`src/rtl/life_seed_loader.sv`:
```
// Seeding stage for the 8x8 Game of Life engine. Builds a 64-cell board from a
// slow asynchronous serial stream or a built-in preset, then offers it to the
// engine with a req/ack handshake.
module life_seed_loader #(
    parameter int unsigned SIZE        = 64,
    parameter int unsigned SYNC_STAGES = 2
) (
    input  logic            i_clk,
    input  logic            i_reset,
    input  logic            i_ser_clk,
    input  logic            i_ser_data,
    input  logic            i_ser_latch,
    input  logic [1:0]      i_preset_sel,
    input  logic            i_preset_go,
    input  logic            i_board_ack,
    output logic            o_board_req,
    output logic [SIZE-1:0] o_board_data,
    output logic            o_busy,
    output logic            o_err_short
);

    localparam int unsigned CW = $clog2(SIZE + 1);
    localparam int unsigned NP = 6;

    typedef enum logic [1:0] {StIdle, StShift, StPend} state_t;

    // Pin bundle order: {preset_sel[1:0], preset_go, ser_latch, ser_data, ser_clk}
    logic [NP-1:0]                  w_pins;
    logic [SYNC_STAGES-1:0][NP-1:0] r_sync;
    logic [NP-1:0]                  w_pins_s;
    logic [2:0]                     r_hist;

    logic            w_clk_rise;
    logic            w_latch_rise;
    logic            w_go_rise;
    logic            w_data_s;
    logic [1:0]      w_sel_s;

    state_t          r_state;
    logic [SIZE-1:0] r_sr;
    logic [CW-1:0]   r_cnt;
    logic [SIZE-1:0] r_board;
    logic            r_req;
    logic            r_busy;
    logic            r_err;

    logic [SIZE-1:0] w_sr_nx;
    logic [CW-1:0]   w_cnt_nx;
    logic [SIZE-1:0] w_preset;

    assign w_pins   = {i_preset_sel, i_preset_go, i_ser_latch, i_ser_data, i_ser_clk};
    assign w_pins_s = r_sync[SYNC_STAGES-1];
    assign w_data_s = w_pins_s[1];
    assign w_sel_s  = w_pins_s[5:4];

    // Synchronizer chain and edge-detect history; both preset to 1 so a pin held
    // high through reset produces no edge.
    always_ff @(posedge i_clk) begin
        if (!i_reset) begin
            r_sync <= '1;
            r_hist <= '1;
        end else begin
            r_sync[0] <= w_pins;
            for (int s = 1; s < SYNC_STAGES; s++) begin
                r_sync[s] <= r_sync[s-1];
            end
            r_hist <= {w_pins_s[3], w_pins_s[2], w_pins_s[0]};
        end
    end

    // Rising edges of the synchronized control pins.
    always_comb begin
        w_clk_rise   = w_pins_s[0] & ~r_hist[0];
        w_latch_rise = w_pins_s[2] & ~r_hist[1];
        w_go_rise    = w_pins_s[3] & ~r_hist[2];
    end

    // Shift-then-commit: a bit arriving with the latch edge is shifted first and
    // the commit check sees the updated count and register.
    always_comb begin
        w_sr_nx  = r_sr;
        w_cnt_nx = r_cnt;
        if (w_clk_rise) begin
            w_sr_nx  = {w_data_s, r_sr[SIZE-1:1]};
            w_cnt_nx = (r_cnt == CW'(SIZE)) ? r_cnt : r_cnt + CW'(1);
        end
    end

    // Built-in preset boards.
    always_comb begin
        w_preset = '0;
        unique case (w_sel_s)
            2'd0: w_preset = '0;
            2'd1: w_preset = SIZE'(64'h50A8_8888_0609_0909);
            2'd2: w_preset = SIZE'(64'h0000_0000_0007_0402);
            2'd3: w_preset = SIZE'(64'h0000_0000_3800_0000);
            default: w_preset = '0;
        endcase
    end

    // Main control FSM with registered outputs.
    always_ff @(posedge i_clk) begin
        if (!i_reset) begin
            r_state <= StIdle;
            r_sr    <= '0;
            r_cnt   <= '0;
            r_board <= '0;
            r_req   <= 1'b0;
            r_busy  <= 1'b0;
            r_err   <= 1'b0;
        end else begin
            r_err <= 1'b0;
            unique case (r_state)
                StIdle: begin
                    if (w_latch_rise) begin
                        r_state <= StShift;
                        r_sr    <= '0;
                        r_cnt   <= '0;
                        r_busy  <= 1'b1;
                    end else if (w_go_rise) begin
                        r_state <= StPend;
                        r_board <= w_preset;
                        r_req   <= 1'b1;
                        r_busy  <= 1'b1;
                    end
                end
                StShift: begin
                    r_sr  <= w_sr_nx;
                    r_cnt <= w_cnt_nx;
                    if (w_latch_rise) begin
                        if (w_cnt_nx == CW'(SIZE)) begin
                            r_state <= StPend;
                            r_board <= w_sr_nx;
                            r_req   <= 1'b1;
                        end else begin
                            r_state <= StIdle;
                            r_busy  <= 1'b0;
                            r_err   <= 1'b1;
                        end
                    end
                end
                StPend: begin
                    if (i_board_ack) begin
                        r_state <= StIdle;
                        r_req   <= 1'b0;
                        r_busy  <= 1'b0;
                    end
                end
                default: begin
                    r_state <= StIdle;
                    r_req   <= 1'b0;
                    r_busy  <= 1'b0;
                end
            endcase
        end
    end

    assign o_board_req  = r_req;
    assign o_board_data = r_board;
    assign o_busy       = r_busy;
    assign o_err_short  = r_err;

endmodule
```
`config.mk`:
```
export PLATFORM = asap7
export DESIGN_NAME = life_seed_loader
export DESIGN_NICKNAME = d
export VERILOG_FILES = /design/src/rtl/life_seed_loader.sv
export SDC_FILE = /design/constraint.sdc
export NUM_CORES = 1
export LEC_CHECK = 0
export BUFFER_PORTS_ARGS = -buffer_cell BUFx3_ASAP7_75t_R
export CAP_MARGIN = 15
export CORE_MARGIN = 2.5
export CORE_UTILIZATION = 45
export CORNER = WC
export DETAILED_ROUTE_END_ITERATION = 8
export HOLD_SLACK_MARGIN = 3.0
export PLACE_DENSITY_LB_ADDON = 0.08
export SLEW_MARGIN = 0
export SYNTH_ARGS = -nofsm -noshare
export SYNTH_HDL_FRONTEND = slang
export SYNTH_SLANG_ARGS = --single-unit
export TNS_END_PERCENT = 10
```
`constraint.sdc`:
```
# times in ps, capacitances in fF
create_clock -name i_clk -period 1119 [get_ports i_clk]
set_clock_uncertainty 10 [all_clocks]
set_input_delay 223.8 -clock i_clk [delete_from_list [all_inputs] [get_ports i_clk]]
set_output_delay 223.8 -clock i_clk [all_outputs]
set_load 1 [all_outputs]
```
==> results of run 1 <==
==> cell usage in the layout, fill, tap and decap left out, types with 2 or more instances in the layout <==
cell	instances
INVx1	106
AO32x1	2
AO21x1	100
AOI211x1	17
BUFx4f	2
XNOR2x2	2
BUFx24	3
DFFHQNx1	154
AND4x1	19
BUFx2	11
AND2x2	53
OA211x2	77
NOR2x1	31
OAI21x1	11
BUFx3	75
AO31x2	25
INVx6	3
OR4x1	4
INVx2	3
AOI21x1	10
AND3x1	23
INVx5	4
OAI22x1	8
BUFx6f	2
NAND2x1	41
OA21x2	63
OR2x2	7
OR3x1	25
BUFx10	17
==> power groups by stage <==
stage / logic (mW) / registers, mW / clock network, mW
3_3_place_gp: 0.0225 / 0.139 / 0
4_1_cts: 0.0228 / 0.134 / 0.135
6_report: 0.0225 / 0.134 / 0.134
5_1_grt: 0.0237 / 0.134 / 0.140
3_5_place_dp: 0.0227 / 0.139 / 0
2_1_floorplan: 0.0208 / 0.138 / 0
==> state kept, by name, summed over array words and instances (netlist names) <==
name and flops:
o_board_req 1, r_hist 3, o_busy 1, w_pins_s 6, r_sync 6, r_state 2
r_cnt 7, r_sr 64, o_err_short 1, o_board_data 64
==> worst paths after layout <==
check / startpoint / endpoint / slack, ps / depth (start not counted)
setup / recovery: w_pins_s[0] / o_board_data[1] / 432 / 5
hold / removal: r_sync[0] / w_pins_s[0] / 52 / 1
setup reg to reg: w_pins_s[0] / o_board_data[1] / 432 / 5
hold reg to reg: r_sync[0] / w_pins_s[0] / 52 / 1
==> logic make-up after synthesis <==
logic type	share of synthesized area
flip-flops	0.396
AO/OA/AOI/OAI	0.327
buffers and inverters	0.109
XOR/XNOR	0.00281
AND/OR/NAND/NOR	0.165
==> layer usage <==
metal	share of wire	vias to the layer above	GRT usage	wire, um
M5	0.029	0	0.0156	73
M2	0.39	4283	0.148	995
M7	0	-	0	0
M4	0.066	74	0.0234	168
M6	0	0	0	0
M3	0.51	348	0.147	1290
M1	-	3034	-	-
==> cell type report <==
type / count / share of cell area
multi-input cells: 525 / 0.457
clock inverters: 7 / 0.00614
well taps: 116 / 0.0274
repair buffers: 87 / 0.0617
inverters: 109 / 0.0390
clock buffers: 25 / 0.0426
flip-flops and latches: 155 / 0.366
==> metrics by stage <==
step,instances,power (mW),instance area [sq um],setup WS (ps),hold slack [ps]
2_1_floorplan,886,0.159,114,663,57.4
3_3_place_gp,992,0.161,117,459,57.6
3_5_place_dp,992,0.161,117,444,57.9
4_1_cts,1024,0.292,123,441,54.4
5_1_grt,1024,0.298,123,409,58.0
6_report,1024,0.291,123,432,51.7
==> critical path, stage by stage, from the launching register on <==
cell and delay, ps:
DFFHQNx1 182, INVx2 111, AND5x2 79, AO221x2 86, NAND2x2 103, OA211x2 75
==> results.md, run 1 <==
* CTS Buf Count at 17
* Largest net degree at the start of global routing at 84
* Post-route clock period utilization at 0.614
* Clk buf depth at 2
* Tightest Pin Transition at 269 ps
* Post-route ant nets at 0
* Sequential share of the synthesized area at 0.396
* Tmin final at 687 ps
* Outcome: completed
* Max-cap viol count at 0
* Yosys reg bits at 155
* H-tree levels at 4
* 1st-pass router iterations at 4
* Setup Fix Bufs, Post-CTS at 0
* Static leakage at 1810 nW
* Post-DR vias/cell at 7.56
* Clk pin slew, worst setup/hold paths at 27 ps
* Cell with the most instances after synthesis: DFFHQNx1
* Synth top cells by count: DFFHQNx1 (155), INVx1 (108), AO21x1 (100)
* Synth top area cells: DFFHQNx1 (40%), OA211x2 (7.9%), AO21x1 (7.7%), OA21x2 (5.6%), AO31x2 (5.1%)
* Port-buffer cells at 75
* Mapped cell area at 114 sq um
* Max-slew headroom at 0.161
* Routed WL at 2530 um
* Worst-path maximum fanout at 33
* Post-DP HPWL at 1760 um
* Vias in the first global route at 7246
* Die Height at 20.9 um
* Post-CTS resize count at 0
* Synth-to-Final Area Change at 8.26%
* RSZ-0062 raised after global routing: false
* Maximum clock frequency at 1.46 GHz
* Initial Util at 0.459
* Routability cong. at 0.556
* WP data arrival at 777 ps
* Reg power frac at 0.461
* Clk pwr share at 0.461
* Post-Syn Instances at 886
* Final core occ at 0.497
* Sw Pwr at 0.0680 mW
* Layout cell share with drive strength beyond 1 at 0.390
* Ys async rst share at 0
* Multi-input logic area at 56.4 sq um
* WS Path Type: flip-flop to flip-flop
* Routed len/inst at 2.47 um
* Final setup vio count at 0
* FP Rows at 58
* Required time of the critical path at 1209 ps
* Number of diodes at 0
* Fin. Hold Viols at 0
* Nets at 904
* CP endpoint kind: flip-flop
* Die area at 438 sq um
* Fin. max-slew vios at 0
* Synth Net Count at 895
* Combinational Power Share at 0.078
* Sw Share at 0.234
* Initial drt markers at 147
* CTS Root Cell: BUFx4
* # DRC at 0
* Synth top area share at 0.396
* Synth area leader: DFFHQNx1
* GRT Total Usage at 0.0692
* CTS tree: done
* I/O pin count at 76
* Cell area power density at 2350 mW/mm^2
* Netlist cell types at 30
* Via count at 7739
* Die width at 20.9 um
* Hold-fix buffers, CTS at 0
* Cell-internal power at 0.221 mW
* Main synth FF type: DFFHQNx1
* Register area at 45.2 sq um
* Syn avg cell area at 0.129 sq um
* Hold Crit Class: flip-flop to flip-flop
* Setup_tns at 0 ps
* First-pass GRT wire length at 3910 um
* Worst-Skew Late Latency at 126 ps
* Worst setup SP type: flip-flop
* YS warnings at 1
* Clock Sink Count at 155
* Peak supply drop at 1.02 mV
* Core ar. at 249 sq um
* Fill cells at 1273
* Congestion Overflow GR at 0
Note: power is estimated with default switching activity, not from simulation.
==> run 2, diff against run 1 <==
Clock period 1119 ps to 645 ps, I/O delays scaled along.
==> run 2 against run 1 <==
Against the previous run:
- combinational power grew 76%
- wire length down 0.20%
- final cell count grew 1.1%
- clock power up 71%
- maximum frequency up 21%
- first-iteration DRC count increased by 49%
- sequential share of layout area is 0.29 points lower
- clock-buffer cell count decreased by 1
- worst setup slack worse by 360 ps
- final area up 0.79%
- register-to-register slack got worse by 360 ps
- largest cell class unchanged
- highest routed layer unchanged
==> results.md, run 2 (synthesized netlist as in run 1, its figures left out) <==
* Tightest Pin Transition at 269 ps
* Hold Crit Class: input pin to flip-flop
* Number of diodes at 0
* Cells after DPL at 1003
* Fill cells at 1314
* Sw Pwr at 0.117 mW
* Congestion Overflow GR at 0
* Routed len/inst at 2.44 um
* Crit-path cells: INVx2, AO21x1, AOI221x1, BUFx2, AO21x1, OA211x2
* CTS Root Cell: BUFx4
* Post-DR vias/cell at 7.52
* WHS at 25.4 ps
* Pre-CTS setup slack at 85.9 ps
* Port-buffer cells at 75
* Commonest non-fill, non-tap cells in the layout: DFFHQNx1 (154), INVx1 (106), AO21x1 (100), OA211x2 (77), BUFx3 (77)
* Max-slew headroom at 0.159
* Hold-fix buffers, CTS at 0
* Worst reg2reg startpoint: r_state[0]
* Vias in the first global route at 7181
* Reg power frac at 0.463
* Max-cap viol count at 0
* Peak supply drop at 1.40 mV
* Tmin final at 568 ps
* RSZ-0062 raised after global routing: false
* Routability cong. at 0.524
* Worst setup margin at 76.6 ps
* Slowest CP cell: DFFHQNx1
* # DRC at 0
* WP data arrival at 672 ps
* Setup crit start: r_state[0]
* Leading cell type in the layout, fill and taps excluded: DFFHQNx1
* Fin cells at 1035
* Static leakage at 1820 nW
* WS Path Type: flip-flop to flip-flop
* Dominant cell type by count on the critical path: AO21x1
* Worst r2r dst: o_board_data[25]
* Cell-internal power at 0.381 mW
* Setup_tns at 0 ps
* Post-DP HPWL at 1760 um
* FP Rows at 58
* Initial drt markers at 219
* CP endpoint: o_board_data[25]
* Die area at 438 sq um
* Combinational Power Share at 0.079
* Die Height at 20.9 um
* Layout cell share with drive strength beyond 1 at 0.397
* Post-route ant nets at 0
* Cell area power density at 4020 mW/mm^2
* CP endpoint kind: flip-flop
* Clk pin slew, worst setup/hold paths at 25 ps
* Final core occ at 0.501
* Final setup vio count at 0
* Routed WL at 2530 um
* 1st-pass router iterations at 4
* Core ar. at 249 sq um
* Maximum clock frequency at 1.76 GHz
* Reg2Reg Depth at 6
* Clk buf depth at 2
* Synth-to-Final Area Change at 9.11%
* First-pass GRT wire length at 3860 um
* Outcome: completed
* Fin. max-slew vios at 0
* Worst-Skew Late Latency at 126 ps
* Via count at 7787
* Die width at 20.9 um
* Post-route clock period utilization at 0.881
* Initial Util at 0.459
* CTS Buf Count at 17
* I/O pin count at 76
* H-tree levels at 4
* Setup Fix Bufs, Post-CTS at 0
* Nets at 915
* Clock Sink Count at 155
* Required time of the critical path at 749 ps
* Clk pwr share at 0.458
* Largest net degree at the start of global routing at 79
* Fin. Hold Viols at 0
* Largest stage delay, worst path at 117 ps
* Worst setup SP type: flip-flop
* Post-CTS resize count at 0
* Flop-to-flop setup slack at 77 ps
* Worst-path maximum fanout at 32
* Sw Share at 0.234
* CTS tree: done
* GRT Total Usage at 0.0688
[run 2: changes by cell type in the layout (fill, tap and decap cells not counted)]
| cell | delta |
|---|---|
| BUFx2 | +9 |
| INVx3 | +3 |
| INVx5 | -3 |
| BUFx3 | +2 |
| BUFx4f | -1 |
| BUFx5 | -1 |
| BUFx6f | +1 |
| CKINVDCx5p33 | +1 |
[run 2: power groups by stage]
stage / sequential, mW / combinational, mW / clock (mW)
final: 0.232 / 0.0397 / 0.229
after global routing: 0.232 / 0.0419 / 0.239
after CTS: 0.232 / 0.0401 / 0.232
after detailed placement: 0.239 / 0.0400 / 0
after global placement: 0.239 / 0.0397 / 0
after floorplan: 0.239 / 0.0353 / 0
[run 2: cell type report]
cell class | count | area (sq um) | area share
clock buffer | 24 | 5.15 | 0.0413
timing repair buffer | 98 | 8.49 | 0.0682
inverter | 109 | 4.81 | 0.0387
sequential | 155 | 45.2 | 0.363
tap | 116 | 3.38 | 0.0272
clock inverter | 8 | 0.991 | 0.00797
multi-input combinational | 525 | 56.4 | 0.453
[run 2: per-layer routing]
layer / GRT usage / routed length, um / share of wire
M2: 0.151 / 992 / 0.39
M3: 0.143 / 1280 / 0.51
M4: 0.0208 / 180 / 0.071
M5: 0.0185 / 75 / 0.030
M6: 0 / 0 / 0
M7: 0 / 0 / 0
[run 2: critical path, delay by kind of cell, from the launching register on]
kind | cells | cell delay (ps)
compound gates | 4 | 271
buf+inv | 2 | 146
flops | 1 | 117
[run 2: stage by stage]
stage | instance area (sq um) | total power, mW
after floorplan | 114 | 0.274
after global placement | 118 | 0.279
after detailed placement | 118 | 0.279
after CTS | 124 | 0.504
after global routing | 124 | 0.512
final | 124 | 0.500
[run 2: worst min-delay path by stage]
stage / from / endpoint / depth (start not counted)
after global routing: i_preset_go / r_sync[3] / 2
final: i_ser_latch / r_sync[2] / 2
after global placement: r_sync[5] / w_pins_s[5] / 1
after CTS: i_ser_latch / r_sync[2] / 2
after floorplan: r_sync[0] / w_pins_s[0] / 1
after detailed placement: r_sync[2] / w_pins_s[2] / 1
==> run 3, diff against run 2 <==
Settings changed: PLACE_DENSITY_LB_ADDON 0.08 to not set.
==> run 3 against run 2 <==
Against the previous run:
- wire length is 3.2% lower
- die area stayed put
- maximum frequency is 0.14% lower
- final area is 0.57% lower
- critical endpoint is now o_board_data[17]
- largest power group unchanged
- highest routed layer unchanged
==> results.md, run 3 (synthesized netlist as in run 1, its figures left out) <==
* Worst-Skew Late Latency at 124 ps
* Max-slew headroom at 0.180
* WP data arrival at 673 ps
* 1st-pass router iterations at 4
* First-pass GRT wire length at 3790 um
* Initial drt markers at 192
* FP Rows at 58
* H-tree levels at 4
* Final setup vio count at 0
* Die area at 438 sq um
* Nets at 910
* Pre-CTS setup slack at 87.1 ps
* Largest stage delay, worst path at 116 ps
* Tightest Pin Transition at 262 ps
* GRT busiest layer: M2
* Port-buffer cells at 75
* Fin. max-slew vios at 0
* CP endpoint kind: flip-flop
* Via count at 7782
* Clk buf depth at 2
* Post-DP HPWL at 1720 um
* CTS Buf Count at 17
* Post-CTS resize count at 0
* Static leakage at 1820 nW
* Routed WL at 2440 um
* Largest net degree at the start of global routing at 66
* Setup_tns at 0 ps
* Slowest CP cell: DFFHQNx1
* Peak supply drop at 1.86 mV
* Dominant cell type by count on the critical path: AO21x1
* Layout cell share with drive strength beyond 1 at 0.394
* Crit-path cells: INVx2, AO21x1, AOI221x1, BUFx2, AO21x1, OA211x2
* Routing usage on M2 at 0.147
* # DRC at 0
* Final core occ at 0.498
* Routability cong. at 0.567
* Hold-fix buffers, CTS at 0
* M4 GRT Util at 0.0197
* Core ar. at 249 sq um
* Hold Crit Class: input pin to flip-flop
* Die Height at 20.9 um
* Worst-path maximum fanout at 32
* Clock Sink Count at 155
* Worst setup margin at 75.7 ps
* Post-DR vias/cell at 7.56
* Fin. Hold Viols at 0
* WS Path Type: flip-flop to flip-flop
* Max-cap viol count at 0
* Initial Util at 0.459
* Congestion Overflow GR at 0
* CTS tree: done
* Cell area power density at 3960 mW/mm^2
* Leading cell type in the layout, fill and taps excluded: DFFHQNx1
* Post-route ant nets at 0
* RSZ-0062 raised after global routing: false
* Post-route clock period utilization at 0.883
* Synth-to-Final Area Change at 8.49%
* Vias in the first global route at 7107
* Number of diodes at 0
* Outcome: completed
* Routed len/inst at 2.37 um
* Maximum clock frequency at 1.76 GHz
* CTS Root Cell: BUFx4
* Tmin final at 569 ps
* Clk pin slew, worst setup/hold paths at 25 ps
* I/O pin count at 76
* Commonest non-fill, non-tap cells in the layout: DFFHQNx1 (154), INVx1 (106), AO21x1 (100), BUFx3 (79), OA211x2 (77)
* Setup Fix Bufs, Post-CTS at 0
* GRT Total Usage at 0.0671
* Routing usage on M3 at 0.141
* Die width at 20.9 um
* Worst setup SP type: flip-flop
* Required time of the critical path at 748 ps
[run 3: worst paths after layout]
kind	start	to	slack (ps)	cells after the start
max	r_state[0]	o_board_data[17]	76	6
min reg2reg	r_sync[1]	w_pins_s[1]	50	1
max reg2reg	r_state[0]	o_board_data[17]	76	6
min	i_ser_clk	r_sync[0]	27	2
[run 3: layer usage]
| metal | up-vias | routed length (um) |
|---|---|---|
| M7 | - | 0 |
| M6 | 0 | 0 |
| M5 | 0 | 70 |
| M4 | 76 | 175 |
| M3 | 361 | 1240 |
| M2 | 4299 | 963 |
| M1 | 3046 | - |
[run 3: final cells by class]
class                      instances  area (sq um)
sequential                       155          45.2
tap                              116          3.38
inverter                         109          4.81
timing repair buffer              93          8.25
clock buffer                      22          4.77
fill                            1271           125
clock inverter                    10         0.889
multi-input combinational        525          56.4
[run 3: power by group]
part | internal (mW) | switching (mW) | total, mW
sequential | 0.229 | 0.00188 | 0.232
combinational | 0.0146 | 0.0235 | 0.0394
clock | 0.128 | 0.0904 | 0.219
total | 0.372 | 0.116 | 0.490
[run 3: stage by stage]
step           area, sq um  hold WS (ps)  power, mW  std cells
4_1_cts                124          23.1      0.493       1030
3_3_place_gp           118          58.0      0.279        998
6_report               124          26.7      0.490       1030
2_1_floorplan          114          57.4      0.274        886
5_1_grt                124          18.3      0.501       1030
3_5_place_dp           118          57.8      0.279        998
[run 3: worst max-delay path: cells and delay by family (launching register included)]
family / cells / cell delay, ps
AO/OA/AOI/OAI: 4 / 272
buffers and inverters: 2 / 143
flip-flops: 1 / 116
